### src/rtl/universal_shift_pkg.sv
// universal_shift_pkg: shared mode codes, FSM state encoding and direction constants
//   MODE_*    3-bit command codes
//   state_t   IDLE/SHIFT/DONE encoding
//   DIR_*     serial-out direction flag values
package universal_shift_pkg;

    localparam logic [2:0] MODE_HOLD = 3'd0;
    localparam logic [2:0] MODE_LOAD = 3'd1;
    localparam logic [2:0] MODE_CLR  = 3'd2;
    localparam logic [2:0] MODE_SHL  = 3'd3;
    localparam logic [2:0] MODE_SHR  = 3'd4;
    localparam logic [2:0] MODE_ROTL = 3'd5;
    localparam logic [2:0] MODE_ROTR = 3'd6;
    localparam logic [2:0] MODE_ASR  = 3'd7;

    typedef enum logic [1:0] {
        IDLE  = 2'd0,
        SHIFT = 2'd1,
        DONE  = 2'd2
    } state_t;

    localparam logic DIR_LEFT  = 1'b0;
    localparam logic DIR_RIGHT = 1'b1;

    function automatic logic is_shift(input logic [2:0] m);
        return m >= MODE_SHL;
    endfunction

    function automatic logic is_left(input logic [2:0] m);
        return m == MODE_SHL || m == MODE_ROTL;
    endfunction

endpackage

### src/rtl/universal_shift_step.sv
// universal_shift_step: one-step combinational next value for the shift/rotate modes
//   q     current register value
//   mode  command code; non-shift modes pass q through
//   sin   serial fill bit for SHL/SHR
//   next  value after one step
module universal_shift_step
    import universal_shift_pkg::*;
#(
    parameter int WIDTH = 8
) (
    input  logic [WIDTH-1:0] q,
    input  logic [2:0]       mode,
    input  logic             sin,
    output logic [WIDTH-1:0] next
);

    always_comb begin
        next = q;
        case (mode)
            MODE_SHL:  next = {q[WIDTH-2:0], sin};
            MODE_SHR:  next = {sin, q[WIDTH-1:1]};
            MODE_ROTL: next = {q[WIDTH-2:0], q[WIDTH-1]};
            MODE_ROTR: next = {q[0], q[WIDTH-1:1]};
            MODE_ASR:  next = {q[WIDTH-1], q[WIDTH-1:1]};
            default:   next = q;
        endcase
    end

endmodule

### src/rtl/universal_shift_register.sv
// universal_shift_register: WIDTH-bit load/clear/shift/rotate register with start/busy/done handshake
//   clk, rst     clock, asynchronous active-low reset
//   start        command request, sampled while idle
//   mode, amt    command code and shift count, captured on accept
//   D            parallel load data
//   sin          serial fill bit, sampled on every shift edge
//   Q            register contents
//   busy, done   command in progress / final cycle of command
//   sout         Q msb after left-type commands, Q lsb after right-type
module universal_shift_register
    import universal_shift_pkg::*;
#(
    parameter  int WIDTH = 8,
    localparam int CNT_W = $clog2(WIDTH + 1)
) (
    input  logic             clk,
    input  logic             rst,
    input  logic             start,
    input  logic [2:0]       mode,
    input  logic [CNT_W-1:0] amt,
    input  logic [WIDTH-1:0] D,
    input  logic             sin,
    output logic [WIDTH-1:0] Q,
    output logic             busy,
    output logic             done,
    output logic             sout
);

    state_t             state, state_n;
    logic [CNT_W-1:0]   remaining;
    logic [2:0]         mode_r;
    logic               dir;
    logic [WIDTH-1:0]   step_q;
    logic               accept;

    assign accept = state == IDLE && start;

    // The first shift happens on the accept edge, before mode_r is valid
    universal_shift_step #(.WIDTH(WIDTH)) u_step (
        .q    (Q),
        .mode (state == IDLE ? mode : mode_r),
        .sin  (sin),
        .next (step_q)
    );

    always_comb begin
        state_n = state;
        case (state)
            IDLE:    if (start) state_n = (is_shift(mode) && amt > CNT_W'(1)) ? SHIFT : DONE;
            SHIFT:   if (remaining == CNT_W'(1)) state_n = DONE;
            default: state_n = IDLE;
        endcase
    end

    always_ff @(posedge clk or negedge rst) begin
        if (!rst) begin
            state     <= IDLE;
            Q         <= '0;
            remaining <= '0;
            mode_r    <= MODE_HOLD;
            dir       <= DIR_LEFT;
        end else begin
            state <= state_n;
            if (accept) begin
                mode_r    <= mode;
                remaining <= (amt == '0) ? '0 : amt - 1'b1;
                if (is_shift(mode)) dir <= is_left(mode) ? DIR_LEFT : DIR_RIGHT;
                Q <= (mode == MODE_LOAD) ? D :
                     (mode == MODE_CLR) ? '0 :
                     (is_shift(mode) && amt != '0) ? step_q : Q;
            end else if (state == SHIFT) begin
                remaining <= remaining - 1'b1;
                Q         <= step_q;
            end
        end
    end

    assign busy = state != IDLE;
    assign done = state == DONE;
    assign sout = (dir == DIR_LEFT) ? Q[WIDTH-1] : Q[0];

endmodule
### config.mk
export PLATFORM = ihp-sg13g2
export DESIGN_NAME = universal_shift_register
export DESIGN_NICKNAME = d
export VERILOG_FILES = /design/src/rtl/universal_shift_pkg.sv /design/src/rtl/universal_shift_step.sv /design/src/rtl/universal_shift_register.sv
export SDC_FILE = /design/constraint.sdc
export NUM_CORES = 1
export LEC_CHECK = 0
export ABC_AREA = 0
export BUFFER_PORTS_ARGS = -buffer_cell sg13g2_buf_1
export CAP_MARGIN = 10
export CORE_MARGIN = 20
export CORE_UTILIZATION = 62
export DETAILED_ROUTE_END_ITERATION = 8
export PLACE_DENSITY = 0.95
export REMOVE_ABC_BUFFERS = 1
export SKIP_LAST_GASP = 1
export SLEW_MARGIN = 25
export SYNTH_ARGS = -nofsm -noshare
export SYNTH_HDL_FRONTEND = slang
export SYNTH_HIERARCHICAL = 1
export SYNTH_SLANG_ARGS = --single-unit
### constraint.sdc
create_clock -name clk -period 4.6 [get_ports clk]
set_clock_uncertainty 0.15 [all_clocks]
set_input_delay 0.23 -clock clk [delete_from_list [all_inputs] [get_ports clk]]
set_output_delay 0.23 -clock clk [all_outputs]
set_load 0.05 [all_outputs]
### ihp-sg13g2_excerpts/config.mk
# Some lines of ihp-sg13g2/config.mk
# The design's config.mk overrides what is set with ?=.
export DONT_USE_CELLS += \
sg13g2_lgcp_1 \
sg13g2_sighold \
sg13g2_slgcp_1 \
sg13g2_dfrbp_2
export MIN_ROUTING_LAYER    ?= Metal2
export MAX_ROUTING_LAYER    ?= Metal5
### ihp-sg13g2_excerpts/tech.lef
# Some lines of ihp-sg13g2/lef/sg13g2_tech.lef
LAYER Metal1
  TYPE ROUTING ;
  DIRECTION HORIZONTAL ;
  PITCH 0.42 ;
  WIDTH 0.16 ;
END Metal1
LAYER Metal2
  TYPE ROUTING ;
  DIRECTION VERTICAL ;
  PITCH 0.48 ;
  WIDTH 0.20 ;
END Metal2
LAYER Metal3
  TYPE ROUTING ;
  DIRECTION HORIZONTAL ;
  PITCH 0.42 ;
  WIDTH 0.20 ;
END Metal3
LAYER Metal4
  TYPE ROUTING ;
  DIRECTION VERTICAL ;
  PITCH 0.48 ;
  WIDTH 0.20 ;
END Metal4
LAYER Metal5
  TYPE ROUTING ;
  DIRECTION HORIZONTAL ;
  PITCH 0.42 ;
  WIDTH 0.20 ;
END Metal5
# Some lines of ihp-sg13g2/lef/sg13g2_stdcell.lef
SITE CoreSite
  CLASS CORE ;
  SIZE 0.48 BY 3.78 ;
END CoreSite
### ihp-sg13g2_excerpts/setRC.tcl
# Some lines of ihp-sg13g2/setRC.tcl
# kohm/um and pF/um, for estimates until the routed wires are extracted.
set_layer_rc -layer Metal2 -resistance 2.53519E-03 -capacitance 1.69121E-04
set_layer_rc -layer Metal3 -resistance 1.54329E-03 -capacitance 1.82832E-04
set_layer_rc -layer Metal4 -resistance 6.31424E-04 -capacitance 1.66454E-04
set_layer_rc -layer Metal5 -resistance 6.84051E-04 -capacitance 8.57431E-05
set_wire_rc -signal -resistance 2.07259E-03 -capacitance 1.73072E-04
set_wire_rc -clock -resistance 2.48603E-03 -capacitance 1.44812E-04
### ihp-sg13g2_excerpts/cells.lib
/* Excerpt of the cell library that the flow read, with its values unchanged. It holds, for a
   selection of cell families, the type with the most instances after synthesis (run 1). It also
   covers part of the worst setup path after layout (run 1). Some of that path's arcs have their
   delay table, in full. Of an arc's conditions, only those that set its delay on the path are kept.
   Other cells, attributes and tables are omitted. */
/* ihp-sg13g2/lib/sg13g2_stdcell_typ_1p20V_25C.lib */
library (sg13g2_stdcell_typ_1p20V_25C) {
  delay_model : table_lookup;
  capacitive_load_unit (1,pf);
  leakage_power_unit : "1pW";
  time_unit : "1ns";
  voltage_unit : "1V";
  input_threshold_pct_fall : 50;
  input_threshold_pct_rise : 50;
  nom_temperature : 25;
  nom_voltage : 1.2;
  output_threshold_pct_fall : 50;
  output_threshold_pct_rise : 50;
  slew_lower_threshold_pct_fall : 20;
  slew_lower_threshold_pct_rise : 20;
  slew_upper_threshold_pct_fall : 80;
  slew_upper_threshold_pct_rise : 80;
  operating_conditions (sg13g2_stdcell_typ_1p20V_25C) {
    process : 1;
    temperature : 25;
    voltage : 1.2;
  }
  lu_table_template (TIMING_DELAY_7x7ds1) {
    variable_1 : input_net_transition;
    variable_2 : total_output_net_capacitance;
  }
  cell (sg13g2_dfrbpq_1) {
    area : 48.9888;
    cell_leakage_power : 510.516;
    pin (Q) {
      direction : "output";
      function : "IQ";
    }
    pin (CLK) {
      direction : "input";
      capacitance : 0.00276968;
      rise_capacitance : 0.00296935;
      fall_capacitance : 0.00253673;
    }
    pin (D) {
      direction : "input";
      capacitance : 0.00141962;
      rise_capacitance : 0.00140953;
      fall_capacitance : 0.00142972;
    }
    pin (RESET_B) {
      direction : "input";
      capacitance : 0.00508666;
      rise_capacitance : 0.00509659;
      fall_capacitance : 0.00507838;
    }
    ff (IQ,IQN) {
      clear : "RESET_B'";
      clocked_on : "CLK";
      next_state : "D";
    }
  }
  cell (sg13g2_inv_2) {
    area : 7.2576;
    pin (Y) {
      direction : "output";
      function : "!(A)";
      timing () {
        related_pin : "A";
        timing_sense : negative_unate;
        timing_type : combinational;
        cell_fall (TIMING_DELAY_7x7ds1) {
          index_1 ("0.0186, 0.0966, 0.174, 0.3294, 0.6408, 1.263, 2.5074");
          index_2 ("0.001, 0.0468, 0.078, 0.1296, 0.216, 0.36, 0.6");
          values ( \
            "0.0173028, 0.0716669, 0.106156, 0.163123, 0.258475, 0.417396, 0.68226", \
            "0.0342181, 0.117249, 0.15504, 0.213225, 0.308645, 0.46743, 0.732307", \
            "0.0429622, 0.15119, 0.195612, 0.259395, 0.357625, 0.516723, 0.781222", \
            "0.0539328, 0.201876, 0.259013, 0.336465, 0.4471, 0.613105, 0.878538", \
            "0.0687964, 0.27678, 0.354385, 0.456963, 0.594909, 0.787725, 1.07158", \
            "0.0883517, 0.380479, 0.491683, 0.632519, 0.819937, 1.06572, 1.40555", \
            "0.113438, 0.515765, 0.676644, 0.88139, 1.14059, 1.48104, 1.92428" \
          );
        }
      }
    }
    pin (A) {
      direction : "input";
      capacitance : 0.00567488;
      rise_capacitance : 0.0057764;
      fall_capacitance : 0.00557335;
    }
  }
  cell (sg13g2_mux2_1) {
    area : 18.144;
    cell_leakage_power : 246.339;
    pin (X) {
      direction : "output";
      function : "(!S*A0)+(S*A1)";
      timing () {
        related_pin : "S";
        timing_sense : negative_unate;
        timing_type : combinational;
        when : "(A0 * !A1)";
        cell_rise (TIMING_DELAY_7x7ds1) {
          index_1 ("0.0186, 0.0966, 0.174, 0.3294, 0.6408, 1.263, 2.5074");
          index_2 ("0.001, 0.0234, 0.039, 0.0648, 0.108, 0.18, 0.3");
          values ( \
            "0.115562, 0.184804, 0.228487, 0.300162, 0.420002, 0.619189, 0.950864", \
            "0.148863, 0.218209, 0.261906, 0.333675, 0.453421, 0.652689, 0.984593", \
            "0.169573, 0.238893, 0.282511, 0.354227, 0.473924, 0.673092, 1.00505", \
            "0.198968, 0.268352, 0.312032, 0.383808, 0.503451, 0.702602, 1.03451", \
            "0.239616, 0.309238, 0.352924, 0.424786, 0.544443, 0.743686, 1.07545", \
            "0.291374, 0.361519, 0.405289, 0.477068, 0.596893, 0.796155, 1.12786", \
            "0.354329, 0.426147, 0.46997, 0.541779, 0.661602, 0.861093, 1.19323" \
          );
        }
      }
    }
    pin (A0) {
      direction : "input";
      capacitance : 0.00278055;
      rise_capacitance : 0.00282301;
      fall_capacitance : 0.00273808;
    }
    pin (A1) {
      direction : "input";
      capacitance : 0.00288461;
      rise_capacitance : 0.0029269;
      fall_capacitance : 0.00284232;
    }
    pin (S) {
      direction : "input";
      capacitance : 0.00505031;
      rise_capacitance : 0.00509659;
      fall_capacitance : 0.00500403;
    }
  }
  cell (sg13g2_nor3_1) {
    area : 9.072;
    cell_leakage_power : 95.0841;
    pin (Y) {
      direction : "output";
      function : "!(A+B+C)";
    }
    pin (A) {
      direction : "input";
      capacitance : 0.00301098;
      rise_capacitance : 0.00297013;
      fall_capacitance : 0.00305182;
    }
    pin (B) {
      direction : "input";
      capacitance : 0.00302226;
      rise_capacitance : 0.00301265;
      fall_capacitance : 0.00303188;
    }
    pin (C) {
      direction : "input";
      capacitance : 0.00289876;
      rise_capacitance : 0.00297618;
      fall_capacitance : 0.00282134;
    }
  }
}
After elaboration in Yosys (flattened, before gate mapping)
Cells that the tools add are included.

cells by class
  add/sub/neg operators = 2
  order comparisons = 2
  equality and inequality tests = 15
  muxes and demuxes = 16
  reduce and logical (&&, ||, !) cells = 12

operator list
  operator                                                                          number
  8-bit two-way mux                                                                 5
  8-bit case mux with 5 select lines                                                1
  3-bit equality test (second input constant)                                       5
  4-bit two-way mux                                                                 3
  3-bit by 2-bit equality test with 1-bit output (second input constant)            3
  4-bit by 1-bit subtractor with 4-bit output (second input constant)               2
  2-bit two-way mux                                                                 3
  2-bit AND reduction                                                               3
  4-bit by 1-bit equality test with 1-bit output (second input constant)            1
  4-bit by 1-bit greater-than comparator with 1-bit output (second input constant)  1
  4-bit logical NOT                                                                 1
  2-bit != test (second input constant)                                             2
  4-bit by 1-bit != test with 1-bit output (second input constant)                  1
  2-bit case mux with 2 select lines                                                1
  2-bit nonzero test                                                                2
  4-bit nonzero test                                                                1
  3-bit by 1-bit equality test with 1-bit output (second input constant)            1
  3-bit by 2-bit >= comparator with 1-bit output (second input constant)            1
  1-bit logical AND                                                                 3
  3-bit two-way mux                                                                 1
  2-bit by 1-bit equality test with 1-bit output (second input constant)            1
  2-bit equality test (second input constant)                                       1
  2-bit logical NOT                                                                 1
  1-bit two-way mux                                                                 2
  1-bit logical OR                                                                  1

word-level totals
  flip-flop bits (word level) = 18

Longest topological paths before layout
Gate-level depths: netlist (run 1).

  word-level depth = 8
  depth in mapped cells = 12
  gate-level depth less buffers = 9

By module
The synthesis (run 1) kept the hierarchy.

by module, submodules not included
  module                    times used  cells an instance  area each (µm²)  seq. area each (µm²)
  universal_shift_register  1           123                2021.2           881.8
  universal_shift_step      1           66                 812.8            0.0

Least setup slack after synthesis (run 1)
OpenSTA, ideal clock, no wires.

  path kind = reg2reg
  start point = register state[0]
  end point = register Q[2]
  setup time = 124 ps
  arrival time = 1274 ps
  required time = 4326 ps
  slack = 3053 ps
  cell stages (with the launch flop) = 12
  buffers on the path = 3
  cells stage by stage = dfrbpq_1 buf_8 nor2_2 inv_2 mux2_1 buf_16 buf_8 a221oi_1 a22oi_1 inv_1 o21ai_1 mux2_1

between the ends
  cells in the longest elaborated chain, start to end = 8

RTL lines
  item                                                                                          RTL line                        RTL
  start, declared                                                                               universal_shift_register.sv:29  state_t state, state_n;
  start signal, assigned                                                                        universal_shift_register.sv:63  state <= state_n;
  2-bit logical NOT *                                                                           universal_shift_register.sv:41  .mode (state == IDLE ? mode : mode_r),
  3-bit two-way mux *                                                                           universal_shift_register.sv:41
  3-bit equality test / 3-bit by 2-bit equality test with 1-bit output (equally long branches)  universal_shift_step.sv:19      case (mode)
  8-bit case mux with 5 select lines *                                                          universal_shift_step.sv:19
  named net step_q[2]                                                                           universal_shift_register.sv:33  logic [WIDTH-1:0] step_q;
  8-bit two-way mux                                                                             universal_shift_register.sv:70  (is_shift(mode) && amt != '0) ? step_q : Q;
  8-bit two-way mux                                                                             universal_shift_register.sv:69  (mode == MODE_CLR) ? '0 :
  8-bit two-way mux                                                                             universal_shift_register.sv:68  Q <= (mode == MODE_LOAD) ? D :
  8-bit two-way mux *                                                                           universal_shift_register.sv:64  if (accept) begin
  end signal, assigned                                                                          universal_shift_register.sv:68
  end signal, assigned                                                                          universal_shift_register.sv:73  Q <= step_q;
  end, declared                                                                                 universal_shift_register.sv:23  output logic [WIDTH-1:0] Q,

Mark *: on every way through the listed nets, which the timed path passes. The rest lies on a longest branch. The select of a mux whose other input is x is not followed.
A chain may end at the register's enable or synchronous reset.

Worst setup path in the final report (run 1)
  start point = register state[1]
  end point = register Q[4]

The elaborated chain is that of the path after synthesis.

Cells and area after synthesis (run 1), for the excerpt's cell types
instances and area
  library cell      number  area of all instances (µm²)
  dfrbpq_1          18      881.8
  mux2_1            18      326.6
  nor3_1            18      163.3
  inv_2             1       7.3
  other types (30)  134     1455.0
  total             189     2834.0

Worst setup path after layout (run 1), arc by arc
Extracted parasitics: loads include the wires, and delays are computed at the effective capacitance, not at the whole load.

launch
  path kind = reg2reg
  launch clock arrival = 0.1965 ns

arc by arc
  library cell  arc       transitions   wire delay to the input (ns)  input transition (ns)  output load (pF)  cell delay (ns)  arrival at the output (ns)
  dfrbpq_1      CLK -> Q  rise -> fall  0.0000                        0.0722                 0.0107            0.2038           0.4003
  nor2_2        B -> Y    fall -> rise  0.0001                        0.0412                 0.0277            0.1216           0.5220
  inv_2         A -> Y    rise -> fall  0.0005                        0.1291                 0.0347            0.1065           0.6290
  mux2_1        S -> X    fall -> rise  0.0002                        0.0848                 0.0185            0.1979           0.8271
  buf_1         A -> X    rise -> rise  0.0002                        0.0888                 0.0274            0.1569           0.9842
  buf_1         A -> X    rise -> rise  0.0002                        0.1178                 0.0280            0.1679           1.1523
  buf_1         A -> X    rise -> rise  0.0001                        0.1203                 0.0393            0.1999           1.3522
  and2_1        A -> X    rise -> rise  0.0006                        0.1654                 0.0147            0.1603           1.5132
  nor3_1        B -> Y    rise -> fall  0.0001                        0.0730                 0.0050            0.0580           1.5714
  nor3_1        A -> Y    fall -> rise  0.0000                        0.0526                 0.0034            0.1093           1.6808
  inv_1         A -> Y    rise -> fall  0.0000                        0.0859                 0.0051            0.0507           1.7315
  o21ai_1       A1 -> Y   fall -> rise  0.0000                        0.0336                 0.0039            0.0930           1.8245
  mux2_1        A0 -> X   rise -> rise  0.0000                        0.0866                 0.0026            0.1133           1.9379

end of the path
  arrival time = 1.9379 ns
  required time = 4.5181 ns
  slack = 2.5802 ns

==> impl_results.md, run 1 <==
- Cell taking the most area after synthesis: dfrbpq_1
- H-tree levels: 2
- Max FO, Critical Path: 8
- Largest family of logic cells by synthesized area: simple AND/OR/NAND/NOR gates
- Ports: 30
- RSZ-0062 raised after global routing: false
- Number of global-route vias before repair: ~1500
- Hold Slack: about 0.11 ns
- WL/cell: 23.07 um
- Leakage: between 90 and 100 nW
- P per Cell Area: about 340 mW/mm^2
- Worst-path clk slew: approximately 0.070 ns
- Gate Count Post-Synth: 189
- P&R area growth vs syn: 3.841%
- Total track usage: 6.728%
- Highest Clock Rate: a little under 500 MHz
- Setup Buffers After CTS: 0
- Period minus WS final: slightly above 2 ns
- Fraction of layout cells with a size suffix above 1: under 10%
- Die Y: 107.6 um
- Critical setup path kind: flip-flop to flip-flop
- Post-DP HPWL: 4141 um
- Multiplexer share of the synthesized area: a little under an eighth
- N_diodes: 0
- Final Hold Viols: 0
- Largest net degree at the start of global routing: 9
- Max-slew violation count: 0
- First-pass DRT Iterations: 4
- Final Cycle Share: roughly 44%
- Max VDD drop: around 2.9 mV
- Compound-Gate Fraction of Synth Area: between 10% and 20%
- Syn avg cell area: 15.00 um^2
- # clock sinks: 18
- Iter 0 DRT Violations: 146
- Simple-gate share of the synthesized area: 29.32%
- Xor and xnor area share after synthesis: 1.024%
- Hold buffer count at cts: 0
- Post-Syn Area: between 0.002 and 0.003 mm^2
- Most frequent cells in the layout: buf_1, inv_1, dfrbpq_1, mux2_1, nor3_1
- Net count, final: around 250
- Worst path cell trace: nor2_2 > inv_2 > mux2_1 > buf_1 > buf_1 > buf_1 > and2_1 > nor3_1 > nor3_1 > inv_1 > o21ai_1 > mux2_1
- Synth area leaders: dfrbpq_1, mux2_1, nor3_1, o21ai_1, buf_16
- CTS resizes: 0
- Synth warnings: 4
- Status: finished clean
- Post-synth top area share: 31.12%
- Top Family by Delay on Critical Path: buffers and inverters
- Slew headroom: between 80% and 90%
- Number of I/O port buffers: 29
- CTS tree: done
- Sequential area share after synthesis: 31.12%
- Most common cell after layout, fill and taps aside: buf_1
- Antenna violations before repair: 0
- Die ar.: about 0.012 mm^2
- Starting Density: 65.63%
- Final WL: about 5300 um
- Crit path buffers/inverters: 5
- Post-synth cell types: 34
- CP max stage cell: dfrbpq_1
- CP endpoint kind: flip-flop
- Slowest stage delay, CP: around 0.20 ns
- CP required: between 4 and 5 ns
- Clock Latency Late Sink: 0.20 ns
- First-pass GRT wire length: approximately 8600 um
- Antenna Nets Post-Route: 0
- Startpoint Class: flip-flop
- Core Region: 0.004318 mm^2
- Worst Hold Class: input pin to asynchronous set/reset pin
- Tap cells: 0
- CTS Buffer Depth: 2
- Worst-Margin Slew: 0.4318 ns
- DRC: 0
- Die width: about 110 um
- Root buffer cell: buf_2
- TNS Setup: 0 ns
- Arrival @ worst endpoint: approximately 1.9 ns
- Row Count: 17
- Max-fanout violation count: 0
- Most common cell on crit path: buf_1
- Post-synthesis register bit count: 18
- Vias per cell: 6.445
- Gpl congestion: approximately 0.54
- Via count: 1476
- Setup violators final: 0
- Grt ovf: 0
- Total of max-cap violations: 0
- Num CTS Buffers: 5
## path summary, 6_finish.rpt
path                            startpoint      endpoint  slack (ns)  cells past startpoint
worst max-delay path              state[1]          Q[4]        2.58                     12
worst min-delay path                   rst  remaining[1]        0.11                      1
worst max register to register    state[1]          Q[4]        2.58                     12
worst min register to register         dir           dir        0.16                      2
max in group asynchronous              rst          Q[4]        3.86                      2
min in group clk                    amt[3]  remaining[3]        0.11                      3
## state kept, by name, indices dropped and copies added, names as in the netlist
register   flops
Q              8
dir            1
state          2
remaining      4
mode_r         3
## worst register-to-register path, delay by kind of cell (launching register included)
family / cells / stage delay [ns]
and+or+nand+nor: 4 / 0.45
AOI/OAI and AO/OA: 1 / 0.09
DFF: 1 / 0.20
muxes: 2 / 0.31
buffers and inverters: 5 / 0.69
## power breakdown
part	total (mW)	switching (mW)	internal [mW]
clock network	0.0618	0.0387	0.0230
registers	0.373	0.0502	0.323
logic	0.580	0.329	0.251
## cells by family (layout without fill, tap and decap cells)
logic type,after synthesis,in the layout
flops,18,18
mux,18,18
xor+xnor,2,2
compound gates,38,38
simple gates,84,84
buf+inv,29,69
## layout make-up
type                            count  area (um^2)
Multi-Input combinational cell    142         1588
Fill cell                         240         1375
Sequential cell                    18        881.8
Timing Repair Buffer               43        312.1
Inverter                           19        105.2
Clock buffer                        5        45.36
Clock inverter                      2        10.89
## Yosys cell counts
| cell type | count |
|---|---|
| and3_1 | 3 |
| inv_1 | 18 |
| nor2b_2 | 4 |
| buf_16 | 3 |
| nand3b_1 | 2 |
| nor4_1 | 3 |
| nor4_2 | 1 |
| or2_1 | 1 |
| xor2_1 | 1 |
| nor2_1 | 8 |
| inv_2 | 1 |
| buf_1 | 2 |
| a21oi_1 | 8 |
| nor3_1 | 18 |
| a22oi_1 | 3 |
| buf_4 | 1 |
| a21oi_2 | 2 |
| dfrbpq_1 | 18 |
| nand2_1 | 2 |
| o21ai_1 | 17 |
| mux2_1 | 18 |
| nand2b_1 | 8 |
| xnor2_1 | 1 |
| buf_8 | 4 |
| or2_2 | 2 |
| nor2_2 | 2 |
| a21o_1 | 2 |
| nor3_2 | 1 |
| and2_1 | 7 |
| nor2b_1 | 5 |
| a221oi_1 | 6 |
| nand4_1 | 10 |
| nand3_1 | 6 |
| or3_1 | 1 |
## metal layers
| layer | vias up | GRT usage, % | routed length (um) |
|---|---|---|---|
| Metal5 | - | 0 | 0 |
| Metal2 | 667 | 17.73 | 2745 |
| Metal3 | 38 | 10.15 | 2356 |
| Metal4 | 0 | 0 | 181 |
| Metal1 | 771 | - | - |
## stage by stage
stage / total power, mW / setup WS (ns) / instance area (um^2) / util, % / instances
6_report: 1.015 / 2.580 / 2943 / 68.15 / 229
5_1_grt: 1.087 / 2.423 / 2943 / 68.15 / 229
4_1_cts: 1.012 / 2.602 / 2943 / 68.15 / 229
3_5_place_dp: 0.9520 / 2.631 / 2887 / 66.85 / 222
3_3_place_gp: 0.9357 / 2.717 / 2887 / 66.85 / 222
2_1_floorplan: 0.8214 / 2.690 / 2575 / - / 179
(Power assumes the default switching activity.)
==> run 2, diff against run 1 <==
--- a/config.mk
+++ b/config.mk
@@ -5,13 +5,13 @@
 export SDC_FILE = /design/constraint.sdc
 export NUM_CORES = 1
 export LEC_CHECK = 0
-export ABC_AREA = 0
+export ABC_AREA = 1
 export BUFFER_PORTS_ARGS = -buffer_cell sg13g2_buf_1
 export CAP_MARGIN = 10
 export CORE_MARGIN = 20
-export CORE_UTILIZATION = 62
+export CORE_UTILIZATION = 50
 export DETAILED_ROUTE_END_ITERATION = 8
-export PLACE_DENSITY = 0.95
+export PLACE_DENSITY = 0.87
 export REMOVE_ABC_BUFFERS = 1
 export SKIP_LAST_GASP = 1
 export SLEW_MARGIN = 25
==> constraint.sdc (replaced) <==
create_clock -name clk -period 1.8 [get_ports clk]
set_clock_uncertainty 0.15 [all_clocks]
set_input_delay 0.09 -clock clk [delete_from_list [all_inputs] [get_ports clk]]
set_output_delay 0.09 -clock clk [all_outputs]
set_load 0.05 [all_outputs]
==> run 2 against run 1 <==
Register-to-register slack got worse by 2.4 ns. Flip-flop and latch count unchanged. Total power up 87%. Synthesized cell count is 2.6% higher. Utilization shrank 4.4 points. Largest cell class unchanged. Largest power group unchanged.
==> impl_results.md, run 2 <==
- Die width: 108.7 um (+1.0%)
- Setup WS pre-CTS: 0.2322 ns (-2.398 ns)
- Gpl congestion: 0.4971 (-7.3%)
- Post-synthesis register bit count: 18 (unchanged)
- Flop-to-flop setup slack: 0.18 ns (-2.40 ns)
- Slew headroom: 87.86% (+5.1 points)
- Status: finished clean
- Worst-path clk slew: 0.07 ns (about the same)
- Post-synth cell types: 24 (-29%)
- Synth area leaders: dfrbpq_1, nand2_1, a21oi_1, nand3_1, inv_1
- Largest register by flop count: Q
- Start of the worst register-to-register path: state[1]
- Setup violators final: 0 (unchanged)
- Startpoint Class: flip-flop
- CP endpoint: Q[1]
- Die Y: 108.7 um (+1.0%)
- DP Cell Count: 226 (+1.8%)
- Hold Slack: 0.01086 ns (-0.1031 ns)
- DRC: 0 (unchanged)
- Gate Count Post-Synth: 194 (+2.6%)
- Total of max-cap violations: 0 (unchanged)
- Final Hold Viols: 0 (unchanged)
- Antenna violations before repair: 0 (unchanged)
- Max VDD drop: 5.361 mV (+87%)
- Final core occ: 63.75% (-4.4 points)
- Most common cell after layout, fill and taps aside: nand2_1
- Tap cells: 0 (unchanged)
- Antenna Nets Post-Route: 0 (unchanged)
- Num CTS Buffers: 5 (unchanged)
- Commonest register cell after synthesis: dfrbpq_1
- First-pass DRT Iterations: 4 (unchanged)
- Max reg flops: 8 (unchanged)
- Synth warnings: 4 (unchanged)
- Cell taking the most area after synthesis: dfrbpq_1
- Worst-Margin Slew: 0.3043 ns (-0.1275 ns)
- Worst Hold Class: input pin to flip-flop
- Post-DP HPWL: 3686 um (-11%)
- Fill count: 244 (+1.7%)
- CP endpoint kind: flip-flop
- Fraction of layout cells with a size suffix above 1: 7.851% (-0.0090 points)
- Via count: 1361 (-7.8%)
- Number of global-route vias before repair: 1310 (-12%)
- Grt ovf: 0 (unchanged)
- Die ar.: 0.01181 mm^2 (+2.0%)
- Design Area, Final: 0.002792 mm^2 (-5.1%)
- Vias per cell: 5.624 (-13%)
- Total track usage: 5.986% (-0.74 points)
- N_diodes: 0 (unchanged)
- Worst R2R Path Depth: 11 (-1)
- Clock Latency Late Sink: 0.20 ns (about the same)
- Syn avg cell area: 12.16 um^2 (-19%)
- Core Region: 0.004380 mm^2 (+1.4%)
- Non-Filler Instances: 242 (+5.7%)
- Final worst slack: 0.1815 ns (-2.399 ns)
- Most frequent cells in the layout: nand2_1, buf_1, inv_1
- Top-count cell post-synth: nand2_1
- Worst R2R End: Q[1]
- DP Area: 0.002589 mm^2 (-10%)
- Commonest cells post-synth: nand2_1, a21oi_1, dfrbpq_1, inv_1, nand3_1
- Net count, final: 261 (+5.2%)
- Biggest regs: Q: 8 flops, remaining: 4 flops, mode_r: 3 flops
- Sequential area share after synthesis: 37.39% (+6.3 points)
- Arrival @ worst endpoint: 1.56 ns (-0.38 ns)
- CTS Buffer Depth: 2 (unchanged)
- Final total power: 1.900 mW (+87%)
- Number of I/O port buffers: 29 (unchanged)
- Critical setup path kind: flip-flop to flip-flop
- Iter 0 DRT Violations: 52 (-64%)
- Largest net degree at the start of global routing: 9 (unchanged)
- P&R area growth vs syn: 18.38%
- Ports: 30 (unchanged)
- Final Cycle Share: 89.92% (+46 points)
- WL/cell: 20.26 um (-12%)
- CTS tree: done
- Highest Clock Rate: 617.8 MHz (+25%)
- Max-fanout violation count: 0 (unchanged)
- TNS Setup: 0 ns (unchanged)
- H-tree levels: 2 (unchanged)
- Post-synth top area share: 37.39% (+6.3 points)
- Leakage: 110.5 nW (+14%)
- Critical Path Start: state[1]
- Root buffer cell: buf_2
- Max FO, Critical Path: 8 (unchanged)
- First-pass GRT wire length: 8020 um (-6.7%)
- Period minus WS final: 1.619 ns (-0.4013 ns)
- Row Count: 17 (unchanged)
- Starting Density: 53.85% (-12 points)
- CP required: 1.74 ns (-2.78 ns)
- P per Cell Area: 680.4 mW/mm^2 (+97%)
- Max-slew violation count: 0 (unchanged)
- RSZ-0062 raised after global routing: false
- Post-Syn Area: 0.002359 mm^2 (-17%)
- # clock sinks: 18 (unchanged)
- Final WL: 4902 um (-7.2%)
run 2: cell count changes after synthesis, moves of 7 or more:
cell,delta
nand4_1,-10
nor3_1,-16
nand3_1,+10
a21oi_1,+10
nand2_1,+67
o21ai_1,-10
mux2_1,-17
nand2b_1,-7
run 2: cell type report:
class | count | area [um^2] | area share [%]
Multi-Input combinational cell | 156 | 1361 | 48.73
Clock inverter | 2 | 10.89 | 0.3899
Timing Repair Buffer | 43 | 393.7 | 14.10
Inverter | 18 | 99.79 | 3.574
Clock buffer | 5 | 45.36 | 1.624
Sequential cell | 18 | 881.8 | 31.58
run 2: worst max-delay path, stage by stage, from the launching register on:
cell      delay [ns]
dfrbpq_1        0.23
nor2_2          0.15
nor2_1          0.07
a21oi_1         0.24
a21oi_2         0.17
a21oi_2         0.16
nand2_1         0.09
nand2_1         0.05
nand2_1         0.06
nand2_1         0.04
nand2_1         0.06
nand2_1         0.04
run 2: logic make-up after synthesis:
| kind of cell | after synthesis | synth area share [%] |
|---|---|---|
| AND/OR/NAND/NOR | 120 | 41.62 |
| multiplexers | 1 | 0.7693 |
| XOR/XNOR | 4 | 2.462 |
| flip-flops | 18 | 37.39 |
| buffers and inverters | 20 | 4.923 |
| AO/OA/AOI/OAI | 31 | 12.84 |
run 2: report_power, final:
part	internal [mW]	switching [mW]
combinational	0.294	0.598
clock	0.0587	0.0955
sequential	0.760	0.0938
total	1.11	0.787
run 2: worst min path at each step:
stage	endpoint	cells after the start	slack, ns	from
finish	Q[7]	5	0.01	D[7]
floorplan	Q[0]	0	0.04	rst
global placement	mode_r[1]	2	0.13	mode_r[1]
detailed placement	mode_r[1]	2	0.14	mode_r[1]
global route	Q[7]	5	0.01	D[7]
CTS	Q[7]	5	0.002	D[7]
run 2: per-layer routing:
layer	share of wire, %	routed length [um]	vias up	track usage, %
Metal5	0	0	-	0
Metal4	4.0	196	0	0.08045
Metal3	40	1967	26	8.483
Metal2	56	2738	597	16.45
Metal1	-	-	738	-
run 2: timing repair:
item | in CTS | in global routing
setup endpoints to repair | 0 | 0
endpoints found under the hold margin | 10 | 0
hold buffers | 9 | 0
setup buffers | 0 | 0
resized for setup | 0 | 0
==> run 3, diff against run 2 <==
--- a/config.mk
+++ b/config.mk
@@ -8,10 +8,12 @@
 export ABC_AREA = 1
 export BUFFER_PORTS_ARGS = -buffer_cell sg13g2_buf_1
 export CAP_MARGIN = 10
+export CELL_PAD_IN_SITES_DETAIL_PLACEMENT = 1
+export CELL_PAD_IN_SITES_GLOBAL_PLACEMENT = 1
 export CORE_MARGIN = 20
-export CORE_UTILIZATION = 50
+export CORE_UTILIZATION = 37
 export DETAILED_ROUTE_END_ITERATION = 8
-export PLACE_DENSITY = 0.87
+export PLACE_DENSITY = 0.86
 export REMOVE_ABC_BUFFERS = 1
 export SKIP_LAST_GASP = 1
 export SLEW_MARGIN = 25
==> run 3 against run 2 <==
Register-to-register slack is essentially flat. Sequential share of layout area grew 0.99 points. First-iteration DRC count grew 9.6%. Via count shrank 3.1%. Largest power group unchanged. Combinational power shrank 0.7%. Worst setup slack gained 0.0013 ns. Utilization shrank 19 points. Die area grew 22%. Sequential power grew 1%. Non-clock buffer count shrank 7. Clock power grew 35%. Global-route usage shrank 0.63 points.
==> impl_results.md, run 3 (synthesis gave the netlist of run 2 again) <==
- CP endpoint kind: flip-flop
- Post-DP HPWL: 4145 um (+12%)
- Largest register by flop count: Q
- Final Hold Viols: 0 (unchanged)
- Number of global-route vias before repair: 1411 (+7.7%)
- N_diodes: 0 (unchanged)
- Gpl congestion: 0.4872 (-2.0%)
- Grt ovf: 0 (unchanged)
- WL/cell: 22.60 um (+12%)
- Fill count: 477 (+95%)
- Status: finished clean
- CTS Buffer Depth: 2 (unchanged)
- P&R area growth vs syn: 14.77%
- Worst-path clk slew: 0.04 ns (-0.03 ns)
- Routed wl Metal4: 105 um (-46%)
- DRC: 0 (unchanged)
- Setup violators final: 0 (unchanged)
- Vias per cell: 5.613 (-0.20%)
- Slowest stage delay, CP: 0.23 ns (about the same)
- Die width: 119.8 um (+10%)
- Antenna Nets Post-Route: 0 (unchanged)
- Row Count: 20 (+3)
- Largest net degree at the start of global routing: 9 (unchanged)
- Final Cycle Share: 89.84% (about the same)
- Max-slew violation count: 0 (unchanged)
- CTS tree: done
- Most common cell after layout, fill and taps aside: nand2_1
- Core Region: 0.006024 mm^2 (+38%)
- Total of max-cap violations: 0 (unchanged)
- First-pass GRT wire length: 8582 um (+7.0%)
- Clock Latency Late Sink: 0.19 ns (about the same)
- Starting Density: 39.16% (-15 points)
- P per Cell Area: 722.8 mW/mm^2 (+6.2%)
- Iter 0 DRT Violations: 57 (+9.6%)
- Highest Clock Rate: 618.4 MHz (about the same)
- Max VDD drop: 4.111 mV (-23%)
- Max-fanout violation count: 0 (unchanged)
- Number of I/O port buffers: 29 (unchanged)
- Die Y: 119.8 um (+10%)
- Root buffer cell: buf_4
- Flop-to-flop setup slack: 0.18 ns (about the same)
- CP max stage cell: dfrbpq_1
- Startpoint Class: flip-flop
- Fraction of layout cells with a size suffix above 1: 8.511% (+0.66 points)
- Biggest regs: Q: 8 flops, remaining: 4 flops, mode_r: 3 flops
- Final WL: 5312 um (+8.4%)
- Max reg flops: 8 (unchanged)
- Worst path cell trace: nor2_2 > nor2_1 > a21oi_1 > a21oi_2 > a21oi_2 > nand2_1 > nand2_1 > nand2_1 > nand2_1 > nand2_1 > nand2_1
- First-pass DRT Iterations: 4 (unchanged)
- CTS resizes: 0 (unchanged)
- Metal2 WL: 3017 um (+10%)
- Setup Buffers After CTS: 0 (unchanged)
- Setup WS pre-CTS: 0.2314 ns (-0.0007130 ns)
- Register Area: 881.8 um^2 (unchanged)
- Antenna violations before repair: 0 (unchanged)
- # clock sinks: 18 (unchanged)
- Max FO, Critical Path: 8 (unchanged)
- Hold Slack: 0.003523 ns (-0.007337 ns)
- Slew headroom: 87.29% (-0.57 points)
- Leakage: 190.8 nW (+73%)
- Total track usage: 5.352% (-0.63 points)
- Num CTS Buffers: 5 (unchanged)
- Die ar.: 0.01436 mm^2 (+22%)
- Area of the multi-input gates: 0.001361 mm^2 (unchanged)
- RSZ-0062 raised after global routing: false
- Period minus WS final: 1.617 ns (-0.001330 ns)
- Net count, final: 254 (-2.7%)
- Critical setup path kind: flip-flop to flip-flop
- Hold buffer count at cts: 2 (-7)
- Final total power: 1.957 mW (+3.0%)
- Most frequent cells in the layout: nand2_1, buf_1, inv_1
- Arrival @ worst endpoint: 1.55 ns (about the same)
- Worst Hold Class: input pin to flip-flop
- Most common cell on crit path: nand2_1
- Via count: 1319 (-3.1%)
- Final worst slack: 0.1828 ns (+0.001330 ns)
- CP required: 1.73 ns (about the same)
- Ports: 30 (unchanged)
- Worst-Margin Slew: 0.3187 ns (+0.01441 ns)
- H-tree levels: 2 (unchanged)
- Tap cells: 0 (unchanged)
- TNS Setup: 0 ns (unchanged)
- WL Metal3: 2189 um (+11%)
## run 3: cell count changes in the layout (fill, tap and decap cells not counted), sizes merged
cell	before	now
dlygate4sd3	9	2
## run 3: worst max-delay path: cells and delay by family (launching register included)
family,cells,cell delay (ns)
AOI/OAI and AO/OA,3,0.56
and+or+nand+nor,8,0.57
DFF,1,0.23
## run 3: cell type report
type / instances / share of cell area (%)
clock buffers: 5 / 2.681
clock inverters: 2 / 0.4021
inverters: 18 / 3.686
multi-input cells: 156 / 50.27
flip-flops and latches: 18 / 32.57
repair buffers: 36 / 10.39
## run 3: metal layers
layer	vias to the layer above	global-route usage [%]	part of all wire, %
Metal1	720	-	-
Metal2	581	14.36	57
Metal3	18	7.764	41
Metal4	0	0.1681	2.0
Metal5	-	0	0
## run 3: path summary, 6_finish.rpt
| path | from | endpoint | cells past startpoint |
|---|---|---|---|
| setup / recovery | state[1] | Q[2] | 11 |
| hold / removal | D[3] | Q[3] | 5 |
| setup reg to reg | state[1] | Q[2] | 11 |
| hold reg to reg | mode_r[2] | mode_r[2] | 2 |
| max in group asynchronous | rst | state[1] | 3 |
| min in group asynchronous | rst | mode_r[1] | 1 |
## run 3: metrics by stage
stage / std cells / cell area, um^2 / util [%]
after floorplan: 192 / 2342 / -
after global placement: 226 / 2591 / 43.01
after detailed placement: 226 / 2591 / 43.01
after CTS: 235 / 2707 / 44.94
after global routing: 235 / 2707 / 44.94
final: 235 / 2707 / 44.94
## run 3: power by group
part | internal [mW] | switching (mW)
Clock | 0.106 | 0.102
Sequential | 0.763 | 0.100
Combinational | 0.286 | 0.600
Total | 1.15 | 0.802
